### src/rtl/spi_flash_arbiter.sv
// spi_flash_arbiter: round-robin sharing of the SPI config flash between two SPI masters,
// switching owners only while the owner's CS is high and inserting a CS-high gap.
module spi_flash_arbiter #(
    parameter int GAP_CYCLES    = 4,
    parameter int MAX_HOLD_IDLE = 1024
) (
    input  logic       clk_48mhz,
    input  logic       resetn,
    input  logic [1:0] req,
    output logic [1:0] gnt,
    output logic       busy,
    output logic       owner,
    input  logic [1:0] m_sck,
    input  logic [1:0] m_csn,
    input  logic [1:0] m_mosi,
    output logic [1:0] m_miso,
    output logic       flash_sck,
    output logic       flash_csn,
    output logic       flash_mosi,
    input  logic       flash_miso
);
    localparam int HW = MAX_HOLD_IDLE > 0 ? $clog2(MAX_HOLD_IDLE + 1) : 1;
    localparam int GW = GAP_CYCLES > 1 ? $clog2(GAP_CYCLES) : 1;
    localparam logic [HW-1:0] HOLD_MAX = HW'(MAX_HOLD_IDLE);
    localparam logic [GW-1:0] GAP_INIT = GW'(GAP_CYCLES > 0 ? GAP_CYCLES - 1 : 0);

    typedef enum logic [1:0] {IDLE, OWN, GAP} state_t;

    state_t        state, state_n;
    logic          last, last_n, owner_n;
    logic [1:0]    gnt_n;
    logic          sck_n, csn_n, mosi_n;
    logic [HW-1:0] hold_cnt, hold_n;
    logic [GW-1:0] gap_cnt, gap_n;
    logic          win, rel, idle_wait;

    // on a tie the port that did not own last wins
    assign win       = (req == 2'b11) ? ~last : req[1];
    assign idle_wait = m_csn[owner] & req[~owner];
    // preemption only fires with the owner's CS high so a transfer is never cut
    assign rel       = m_csn[owner] & (~req[owner] | (MAX_HOLD_IDLE != 0 && hold_cnt == HOLD_MAX));
    assign m_miso    = {busy & owner & flash_miso, busy & ~owner & flash_miso};

    always_comb begin
        state_n = state;
        owner_n = owner;
        last_n  = last;
        gnt_n   = 2'b00;
        sck_n   = 1'b0;
        csn_n   = 1'b1;
        mosi_n  = 1'b0;
        hold_n  = '0;
        gap_n   = gap_cnt;
        case (state)
            IDLE: begin
                if (|req) begin
                    state_n = OWN;
                    owner_n = win;
                    last_n  = win;
                    gnt_n   = win ? 2'b10 : 2'b01;
                end
            end
            OWN: begin
                if (rel) begin
                    state_n = GAP_CYCLES == 0 ? IDLE : GAP;
                    gap_n   = GAP_INIT;
                end else begin
                    gnt_n  = gnt;
                    sck_n  = m_sck[owner];
                    csn_n  = m_csn[owner];
                    mosi_n = m_mosi[owner];
                    hold_n = idle_wait ? (hold_cnt == HOLD_MAX ? hold_cnt : hold_cnt + 1'b1) : '0;
                end
            end
            GAP: begin
                gap_n   = gap_cnt == '0 ? '0 : gap_cnt - 1'b1;
                state_n = gap_cnt == '0 ? IDLE : GAP;
            end
            default: state_n = IDLE;
        endcase
    end

    always_ff @(posedge clk_48mhz) begin
        if (!resetn) begin
            state      <= IDLE;
            gnt        <= 2'b00;
            busy       <= 1'b0;
            owner      <= 1'b0;
            last       <= 1'b1;
            flash_sck  <= 1'b0;
            flash_csn  <= 1'b1;
            flash_mosi <= 1'b0;
            hold_cnt   <= '0;
            gap_cnt    <= '0;
        end else begin
            state      <= state_n;
            gnt        <= gnt_n;
            busy       <= state_n == OWN;
            owner      <= owner_n;
            last       <= last_n;
            flash_sck  <= sck_n;
            flash_csn  <= csn_n;
            flash_mosi <= mosi_n;
            hold_cnt   <= hold_n;
            gap_cnt    <= gap_n;
        end
    end
endmodule

### config.mk
export PLATFORM = asap7
export DESIGN_NAME = spi_flash_arbiter
export DESIGN_NICKNAME = d
export VERILOG_FILES = /design/src/rtl/spi_flash_arbiter.sv
export SDC_FILE = /design/constraint.sdc
export NUM_CORES = 1
export LEC_CHECK = 0
export ABC_AREA = 0
export BUFFER_PORTS_ARGS = -buffer_cell BUFx2_ASAP7_75t_R
export CAP_MARGIN = 20
export CORE_MARGIN = 1.5
export CORE_UTILIZATION = 40
export CORNER = BC
export CTS_CLUSTER_SIZE = 20
export DETAILED_ROUTE_END_ITERATION = 8
export GPL_ROUTABILITY_DRIVEN = 0
export HOLD_SLACK_MARGIN = 10.0
export SLEW_MARGIN = 20
export SYNTH_ARGS = -nofsm -noshare
export SYNTH_HDL_FRONTEND = slang
export SYNTH_SLANG_ARGS = --single-unit
### constraint.sdc
# times in ps, capacitances in fF
create_clock -name clk_48mhz -period 250 [get_ports clk_48mhz]
set_clock_uncertainty 15 [all_clocks]
set_input_delay 25 -clock clk_48mhz [delete_from_list [all_inputs] [get_ports clk_48mhz]]
set_output_delay 25 -clock clk_48mhz [all_outputs]
set_load 1 [all_outputs]
==> metrics, run 1 <==
total negative setup slack 0 ps; clock insertion delay at the later pin of the skew report between 30 and 40 ps; DIE AREA between 80 and 90 um^2; unrepaired setup endpoints after global routing no; worst setup path category reg -> reg; fraction of synthesis flops using an asynchronous set or reset pin 0%; share of cells above drive strength 1 between 40% and 50%; leakage power of the design 0.0113 uW; most used flip-flop cell after synthesis DFFHQNx1_ASAP7_75t_R; Final Worst Setup Slack between 30 and 40 ps; Max-Slew Margin vs Limit between 70% and 80%; final setup violation count 0; length of routed wiring on M2 roughly 110 um; Critical Path RT 260 ps; TritonCTS clock tree built; maximum number of pins on one net before global-route repair 14; number of levels in the clock H-tree 1; Synthesized Nets ~130; number of different library cells in the post-synthesis netlist 29; outcome finished, final reports clean; net total in the final layout 161; number of pins exceeding their max-slew limit in the final report 0; initial core utilization approximately two fifths; area delta synth->final 20.7%; Routed M4 length roughly 18 um; Reg clk slew, reported paths around 31 ps; transition at the pin with the smallest max-transition slack about 77 ps; leading post-synthesis cells by instance count DFFHQNx1_ASAP7_75t_R, INVx1_ASAP7_75t_R, NOR2x2_ASAP7_75t_R; largest voltage drop on the vdd net 3.02 mV; DRC violation count after routing 0; number of CTS-inserted buffers 3; antenna diode instance count 0; hold depth 5; I/O pins 20; post-route cell area 19.8 um^2; drt first pass iters 2; R2R depth 4; via density per instance about 5.4; Post-CTS Setup Bufs 0; die height between 9 and 10 um; Achievable Freq roughly 4700 MHz; most common cell in the synthesized netlist DFFHQNx1_ASAP7_75t_R; Fin. Hold Viols 0; post-detailed-route count of antenna-violating nets 0; count of standard-cell rows 23; Syn Area/Cell around 0.14 um^2; remaining global-route overflow 0; Tot Pwr between 200 and 300 uW; standard cell area after detailed placement 18.5 um^2; number of global-route vias before repair between 1000 and 1500; cells taking the most area after synthesis DFFHQNx1_ASAP7_75t_R, NOR2x2_ASAP7_75t_R, XNOR2x2_ASAP7_75t_R; Place WS 39.6 ps; path type of the worst min-delay path in -> reg; share of the cycle needed by the critical path after routing between 80% and 90%; Yosys warning total 1; power per cell area around 14000 nW/um^2; Total Routing Usage GR under 10%; maximum fanout along the worst path 11; sequential area share after synthesis 39.1%; number of clock sinks seen by CTS 22; cell type contributing the most total cell area after synthesis DFFHQNx1_ASAP7_75t_R; number of max-capacitance violations reported 0; number of resized instances in the post-cts repair step 0; DRT iter0 DRCs 16; global-route wire length before repair about 450 um; Port-buffer cells 19; Layout Utilization about 50%; element type at the critical path end register; final critical-path required period ~210 ps; M3 wirelength from detailed routing approximately 130 um; routed wire length per instance ~1.4 um; routed wire length ~270 um; placed wire-length estimate after detailed placement 207 um; core footprint slightly below 40 um^2; horizontal extent of the die ~9.4 um; total of flip-flops plus latches after synthesis 22; Max clock buf depth 2; CTS Root Buffer Type BUFx2_ASAP7_75t_R; Mapped Area approximately 16 um^2; Worst Path Arrival 222 ps; share of Yosys cell area claimed by the top area cell type between 30% and 40%; count of mapped cells out of synthesis roughly 120; crit start category register; total vias in the final route ~1100
## metal layers
metal / global-route usage (%) / vias to the layer above / part of all wire [%]
M7: 0 / - / 0
M6: 0 / 0 / 0
M5: 2.01 / 0 / 4.8
M4: 1.57 / 14 / 6.6
M3: 7.27 / 35 / 47
M2: 8.40 / 553 / 41
M1: - / 451 / -
## cell usage in the layout (no fill, tap or decap), drive strengths merged
cell type   n
OAI21       5
AO21        3
INV        16
NAND2       6
NOR2       13
AND4        1
AOI21       2
XNOR2       7
OA211       2
DFFHQN     22
AO31        1
AO32        1
OA21        7
AND2        6
OR2         1
BUF        36
OR3         6
AND3        7
NOR3        1
OR4         2
AND5        1
OR5         2
AO22        1
## metrics by stage
| step | hold slack, ps | cells |
|---|---|---|
| 2_1_floorplan | 14.9 | 116 |
| 3_3_place_gp | 29.8 | 177 |
| 3_5_place_dp | 29.5 | 177 |
| 4_1_cts | 12.3 | 195 |
| 5_1_grt | 11.9 | 195 |
| 6_report | 12.9 | 195 |
## registers in the layout (all words and copies together), names as in the netlist
register,count
last,1
gnt,2
gap_cnt,2
flash_csn,1
owner,1
flash_mosi,1
hold_cnt,11
state,2
flash_sck,1
## worst max-delay path: stages (launching register included)
cell and delay [ps]:
DFFHQNx1_ASAP7_75t_R 61, INVx2_ASAP7_75t_R 21, AOI21x1_ASAP7_75t_R 12, OR5x2_ASAP7_75t_R 73, NOR3x1_ASAP7_75t_R 15
## final timing paths
path | from | to | slack [ps]
setup / recovery | owner | hold_cnt[0] | 37
hold / removal | req[0] | gnt[0] | 13
setup reg to reg | owner | hold_cnt[0] | 37
hold reg to reg | gnt[0] | gnt[0] | 31
## layout make-up
| class | instances | area, um^2 |
|---|---|---|
| clock buffers | 3 | 0.219 |
| multi-input cells | 75 | 8.69 |
| fillers | 195 | 19.8 |
| inverters | 15 | 0.671 |
| clock inverters | 1 | 0.0729 |
| well taps | 46 | 1.34 |
| flip-flops and latches | 22 | 6.42 |
| repair buffers | 33 | 2.41 |
## timing repair
item	4_1_cts	5_1_grt
hold endpoints to repair	11	0
setup endpoints to repair	0	0
hold buffers	14	0
## kinds of logic (layout without fill, tap and decap cells)
group	count (synthesis)	after routing	synth area share, %
simple gates	46	46	30.8
compound gates	22	22	15.3
flops	22	22	39.1
buf+inv	19	52	7.99
xor+xnor	7	7	6.84
## report_power, final
group	switching, uW	total [uW]	internal [uW]
Combinational	26.1	55.9	29.8
Clock	44.3	63.0	18.7
Sequential	6.67	150	143
Total	77.0	269	191
Note: power is estimated with default switching activity, not from simulation.
==> inputs of run 2 (changes only) <==
- CORE_UTILIZATION: 40 -> 26
==> run 2 against run 1 <==
Effect of this change: first-iteration DRC count is the same; hold slack lost 1.3 ps; core utilization down 17 points; combinational power is 2% higher; via count rose by 0.95%; critical path type unchanged; largest cell class unchanged; largest power group unchanged.
==> metrics, run 2 (synthesis gave the netlist of run 1 again) <==
DIE AREA approximately 120 um^2; number of pins exceeding their max-slew limit in the final report 0; switching fraction of total power roughly 28%; antenna diode instance count 0; number of max-capacitance violations reported 0; cell breakdown of the critical path AND4x1 -> AND5x2 -> OR5x2 -> NOR3x1; clock share of power ~22%; routed wire length 288 um; DRC violation count after routing 0; routed wire length per instance ~1.4 um; global-route wire length before repair 484 um; Buf/Inv on CP 0; Place WS between 30 and 40 ps; post-detailed-route count of antenna-violating nets 0; Tot Pwr 262 uW; hold path startpoint m_csn[0]; number of CTS-inserted buffers 3; launching point of the worst reg2reg path hold_cnt[6]; element type at the critical path end register; remaining global-route overflow 0; initial core utilization 27.5%; Total Routing Usage GR under 10%; final critical-path required period 218 ps; leakage power of the design ~0.011 uW; power per cell area around 13000 nW/um^2; number of global-route vias before repair 1090; TritonCTS clock tree built; worst setup path startpoint hold_cnt[6]; area delta synth->final 21.7%; commonest non-fill, non-tap cell in the layout BUFx2_ASAP7_75t_R; path type of the worst min-delay path in -> reg; outcome finished, final reports clean; total negative setup slack 0 ps; number of clock sinks seen by CTS 22; largest voltage drop on the vdd net ~2.3 mV; CP peak stage delay between 70 and 80 ps; maximum fanout along the worst path 11; total vias in the final route 1063; net load switching power between 70 and 80 uW; die height 10.9 um; Critical Path RT between 200 and 300 ps; Worst Path Arrival between 200 and 250 ps; Final Worst Setup Slack 32.0 ps; standard cell area after detailed placement between 15 and 20 um^2; via density per instance between 5 and 6; register bank with the most flops hold_cnt; horizontal extent of the die 10.9 um; share of cells above drive strength 1 slightly below 50%; placed wire-length estimate after detailed placement 221 um; Achievable Freq about 4600 MHz; Layout Utilization around 34%; drt first pass iters 2; clock insertion delay at the later pin of the skew report between 30 and 40 ps; worst setup path category reg -> reg; core footprint 59.6 um^2; Reg clk slew, reported paths 27 ps; top library cells by usage in the layout, fill and taps aside BUFx2_ASAP7_75t_R, DFFHQNx1_ASAP7_75t_R, INVx1_ASAP7_75t_R; Fin. Hold Viols 0; crit start category register; number of flip-flops in the largest register 11; number of levels in the clock H-tree 1; Port-buffer cells 19; CTS Root Buffer Type BUFx2_ASAP7_75t_R; slowest library cell on the worst path OR5x2_ASAP7_75t_R; number of resized instances in the post-cts repair step 0; combinational share of power roughly 22%; Max-Slew Margin vs Limit 74.3%; critical path's top delay family simple AND/OR/NAND/NOR gates; transition at the pin with the smallest max-transition slack slightly above 80 ps; I/O pins 20; net total in the final layout 160; DRT iter0 DRCs 16; maximum number of pins on one net before global-route repair 12; unrepaired setup endpoints after global routing no; share of power burned in registers 56.7%; post-route cell area 20.0 um^2; final setup violation count 0; Max clock buf depth 2; count of standard-cell rows 28; cell-internal power approximately 190 uW; share of the cycle needed by the critical path after routing between 80% and 90%
[run 2: power by group through the flow]
stage	Sequential (uW)	Combinational, uW	Clock, uW
CTS	149	57.4	57.3
finish	149	57.0	56.7
global placement	154	51.2	0
floorplan	153	41.0	0
global route	149	59.6	61.3
detailed placement	154	51.7	0
[run 2: worst reg2reg max path: cells and delay by family, from the launching register on]
family | cells | stage delay (ps)
and+or+nand+nor | 4 | 142
DFF | 1 | 50
[run 2: metrics by stage]
step                      std cells  hold WS [ps]
after floorplan                 116          14.9
after global placement          188          29.7
after detailed placement        188          30.1
after CTS                       203          11.0
after global routing            203          11.3
final                           203          11.6
[run 2: repair_timing]
| item | 4_1_cts | 5_1_grt |
|---|---|---|
| setup buffers | 0 | 0 |
| endpoints found under the hold margin | 11 | 0 |
| hold buffers | 12 | 0 |
[run 2: worst paths after layout]
kind	slack (ps)	endpoint	depth (start not counted)
hold reg to reg	32	gnt[0]	2
hold / removal	12	flash_csn	5
setup reg to reg	32	hold_cnt[0]	4
setup / recovery	32	hold_cnt[0]	4
[run 2: final cells by class]
cell class	instances	area (um^2)
Timing Repair Buffer	32	2.35
Inverter	15	0.671
Sequential cell	22	6.42
Multi-Input combinational cell	75	8.69
Clock buffer	3	0.219
Tap cell	56	1.63
Fill cell	277	39.6
[run 2: per-layer routing]
metal | wire length (um) | global-route usage [%] | part of all wire [%] | vias to the layer above
M3 | 142 | 6.27 | 49 | 38
M4 | 13 | 0.562 | 4.5 | 13
M2 | 120 | 6.62 | 42 | 564
M6 | 0 | 0 | 0 | 0
M7 | 0 | 0 | 0 | -
M1 | - | - | - | 448
M5 | 12 | 1.71 | 4.2 | 0
==> inputs of run 3 (changes only) <==
- ABC_AREA: 0 -> 1
- RECOVER_POWER: not set -> 25
- REMOVE_ABC_BUFFERS: not set -> 1
==> run 3 against run 2 <==
Effect of this change: combinational power increased by 8.9%; fmax decreased by 2.9%; hold slack better by 2.2 ps; power grew 3.5%; final area grew 7.6%; routed wire length decreased by 10%; sequential share of layout area decreased by 2.3 points; core utilization decreased by 1.2 points; synthesized cell count grew 17%; clock power fell by 2%; critical path type unchanged; largest cell class unchanged; largest power group unchanged; highest routed layer unchanged.
==> metrics, run 3 <==
placed wire-length estimate after detailed placement about 210 um; cells taking the most area after synthesis DFFHQNx1_ASAP7_75t_R, NAND2x1_ASAP7_75t_R, NOR2x2_ASAP7_75t_R; fraction of synthesis flops using an asynchronous set or reset pin 0%; number of CTS-inserted buffers 3; sequential area share after synthesis 36.1%; Mapped Area 17.8 um^2; share of cells above drive strength 1 between 40% and 50%; core footprint ~66 um^2; share of Yosys cell area claimed by the top area cell type a little over a third; TritonCTS clock tree built; Port-buffer cells 19; Achievable Freq ~4500 MHz; Total Routing Usage GR about 2.8%; Place WS ~30 ps; count of mapped cells out of synthesis approximately 140; number of pins exceeding their max-slew limit in the final report 0; Syn Area/Cell ~0.13 um^2; Yosys warning total 1; total of flip-flops plus latches after synthesis 22; standard cell area after detailed placement around 20 um^2; total negative setup slack 0 ps; post-route cell area 21.5 um^2; total vias in the final route ~1100; CTS Root Buffer Type BUFx2_ASAP7_75t_R; area delta synth->final 20.8%; Worst Path Arrival 234 ps; initial core utilization between 20 and 30%; number of clock sinks seen by CTS 22; routed wire length per instance approximately 1.1 um; I/O pins 20; leading post-synthesis cells by instance count DFFHQNx1_ASAP7_75t_R, INVx1_ASAP7_75t_R, NAND2x1_ASAP7_75t_R; number of flip-flops in the largest register 11; number of different library cells in the post-synthesis netlist 23; Max clock buf depth 2; die height about 11 um; final critical-path required period about 220 ps; DRC violation count after routing 0; Routed M4 length 13 um; largest voltage drop on the vdd net 2.78 mV; count of standard-cell rows 30; maximum number of pins on one net before global-route repair 12; number of levels in the clock H-tree 1; routed wire length ~260 um; path type of the worst min-delay path in -> reg; outcome finished, final reports clean; share of the cycle needed by the critical path after routing between 80% and 90%; final cell count without fillers roughly 230; horizontal extent of the die 11.3 um; via density per instance 4.68; Final Worst Setup Slack around 26 ps; post-detailed-route count of antenna-violating nets 0; commonest non-fill, non-tap cell in the layout BUFx2_ASAP7_75t_R; top routing layer used M5; slowest library cell on the worst path DFFHQNx1_ASAP7_75t_R; DIE AREA approximately 130 um^2; number of global-route vias before repair between 1000 and 1500; worst setup path category reg -> reg; crit start category register; number of cells in the design after placement 213; M3 wirelength from detailed routing 116 um; Reg clk slew, reported paths between 20 and 30 ps; maximum fanout along the worst path 11; transition at the pin with the smallest max-transition slack 89.2 ps; Post-CTS Setup Bufs 0; cell type contributing the most total cell area after synthesis DFFHQNx1_ASAP7_75t_R; top library cells by usage in the layout, fill and taps aside BUFx2_ASAP7_75t_R, DFFHQNx1_ASAP7_75t_R, INVx1_ASAP7_75t_R; drt first pass iters 3; number of max-capacitance violations reported 0; remaining global-route overflow 0; Critical Path RT between 200 and 300 ps; DRT iter0 DRCs 19; Max-Slew Margin vs Limit between 70% and 80%; register bank with the most flops hold_cnt; leakage power of the design 0.0123 uW; Fin. Hold Viols 0; antenna diode instance count 0; unrepaired setup endpoints after global routing no; most used flip-flop cell after synthesis DFFHQNx1_ASAP7_75t_R; final setup violation count 0; net total in the final layout around 180; element type at the critical path end register; length of routed wiring on M2 roughly 110 um; cell breakdown of the critical path NAND2x1 -> OAI21x1 -> AOI21x1 -> NAND2x2 -> NOR2x2; CP peak stage delay slightly above 70 ps; most common cell in the synthesized netlist DFFHQNx1_ASAP7_75t_R; clock insertion delay at the later pin of the skew report 35 ps; power per cell area 12600 nW/um^2; global-route wire length before repair about 440 um
## run 3: path summary, 6_finish.rpt
kind / to / slack [ps] / cells after the start / startpoint
worst max-delay path: hold_cnt[6] / 26 / 5 / owner
worst max register to register: hold_cnt[6] / 26 / 5 / owner
worst min register to register: gnt[0] / 21 / 1 / gnt[0]
worst min-delay path: flash_csn / 14 / 5 / m_csn[1]
## run 3: layer usage
metal / track usage (%) / vias to the layer above
M5: 1.49 / 0
M1: - / 477
M4: 1.06 / 14
M2: 6.02 / 551
M6: 0 / 0
M7: 0 / -
M3: 4.98 / 25
## run 3: timing repair
action,CTS,global route
gates resized for setup,0,0
endpoints found under the setup margin,0,0
hold endpoints to repair,11,0
hold buffers,12,0
## run 3: kinds of logic (layout without fill, tap and decap cells)
kind of cell	after synthesis	count (layout)	synth area share, %
flip-flops	22	22	36.1
AND/OR/NAND/NOR	59	59	33.9
AO/OA/AOI/OAI	20	20	12.0
buffers and inverters	26	58	10.0
XOR/XNOR	9	9	8.11
## run 3: layout make-up
type | instances | area, um^2
timing repair buffer | 32 | 2.33
sequential | 22 | 6.42
tap | 60 | 1.75
multi-input combinational | 88 | 9.59
inverter | 23 | 1.18
clock buffer | 3 | 0.219
fill | 317 | 45.0
## run 3: critical path, delay by kind of cell, from the launching register on
family	cells	cell delay, ps
AND/OR/NAND/NOR	3	74
flip-flops	1	72
AO/OA/AOI/OAI	2	44
## run 3: through the flow
stage               utilization [%]  total power, uW  hold slack (ps)
floorplan                         -              201             8.75
global placement               30.7              217             19.6
detailed placement             30.7              217             20.0
CTS                            32.3              275             13.6
global route                   32.3              281             13.9
finish                         32.3              272             13.8
## run 3: where the power goes
group	switching (uW)	internal, uW
Combinational	30.9	31.1
Sequential	9.69	144
Clock	39.1	16.5
Total	79.7	192
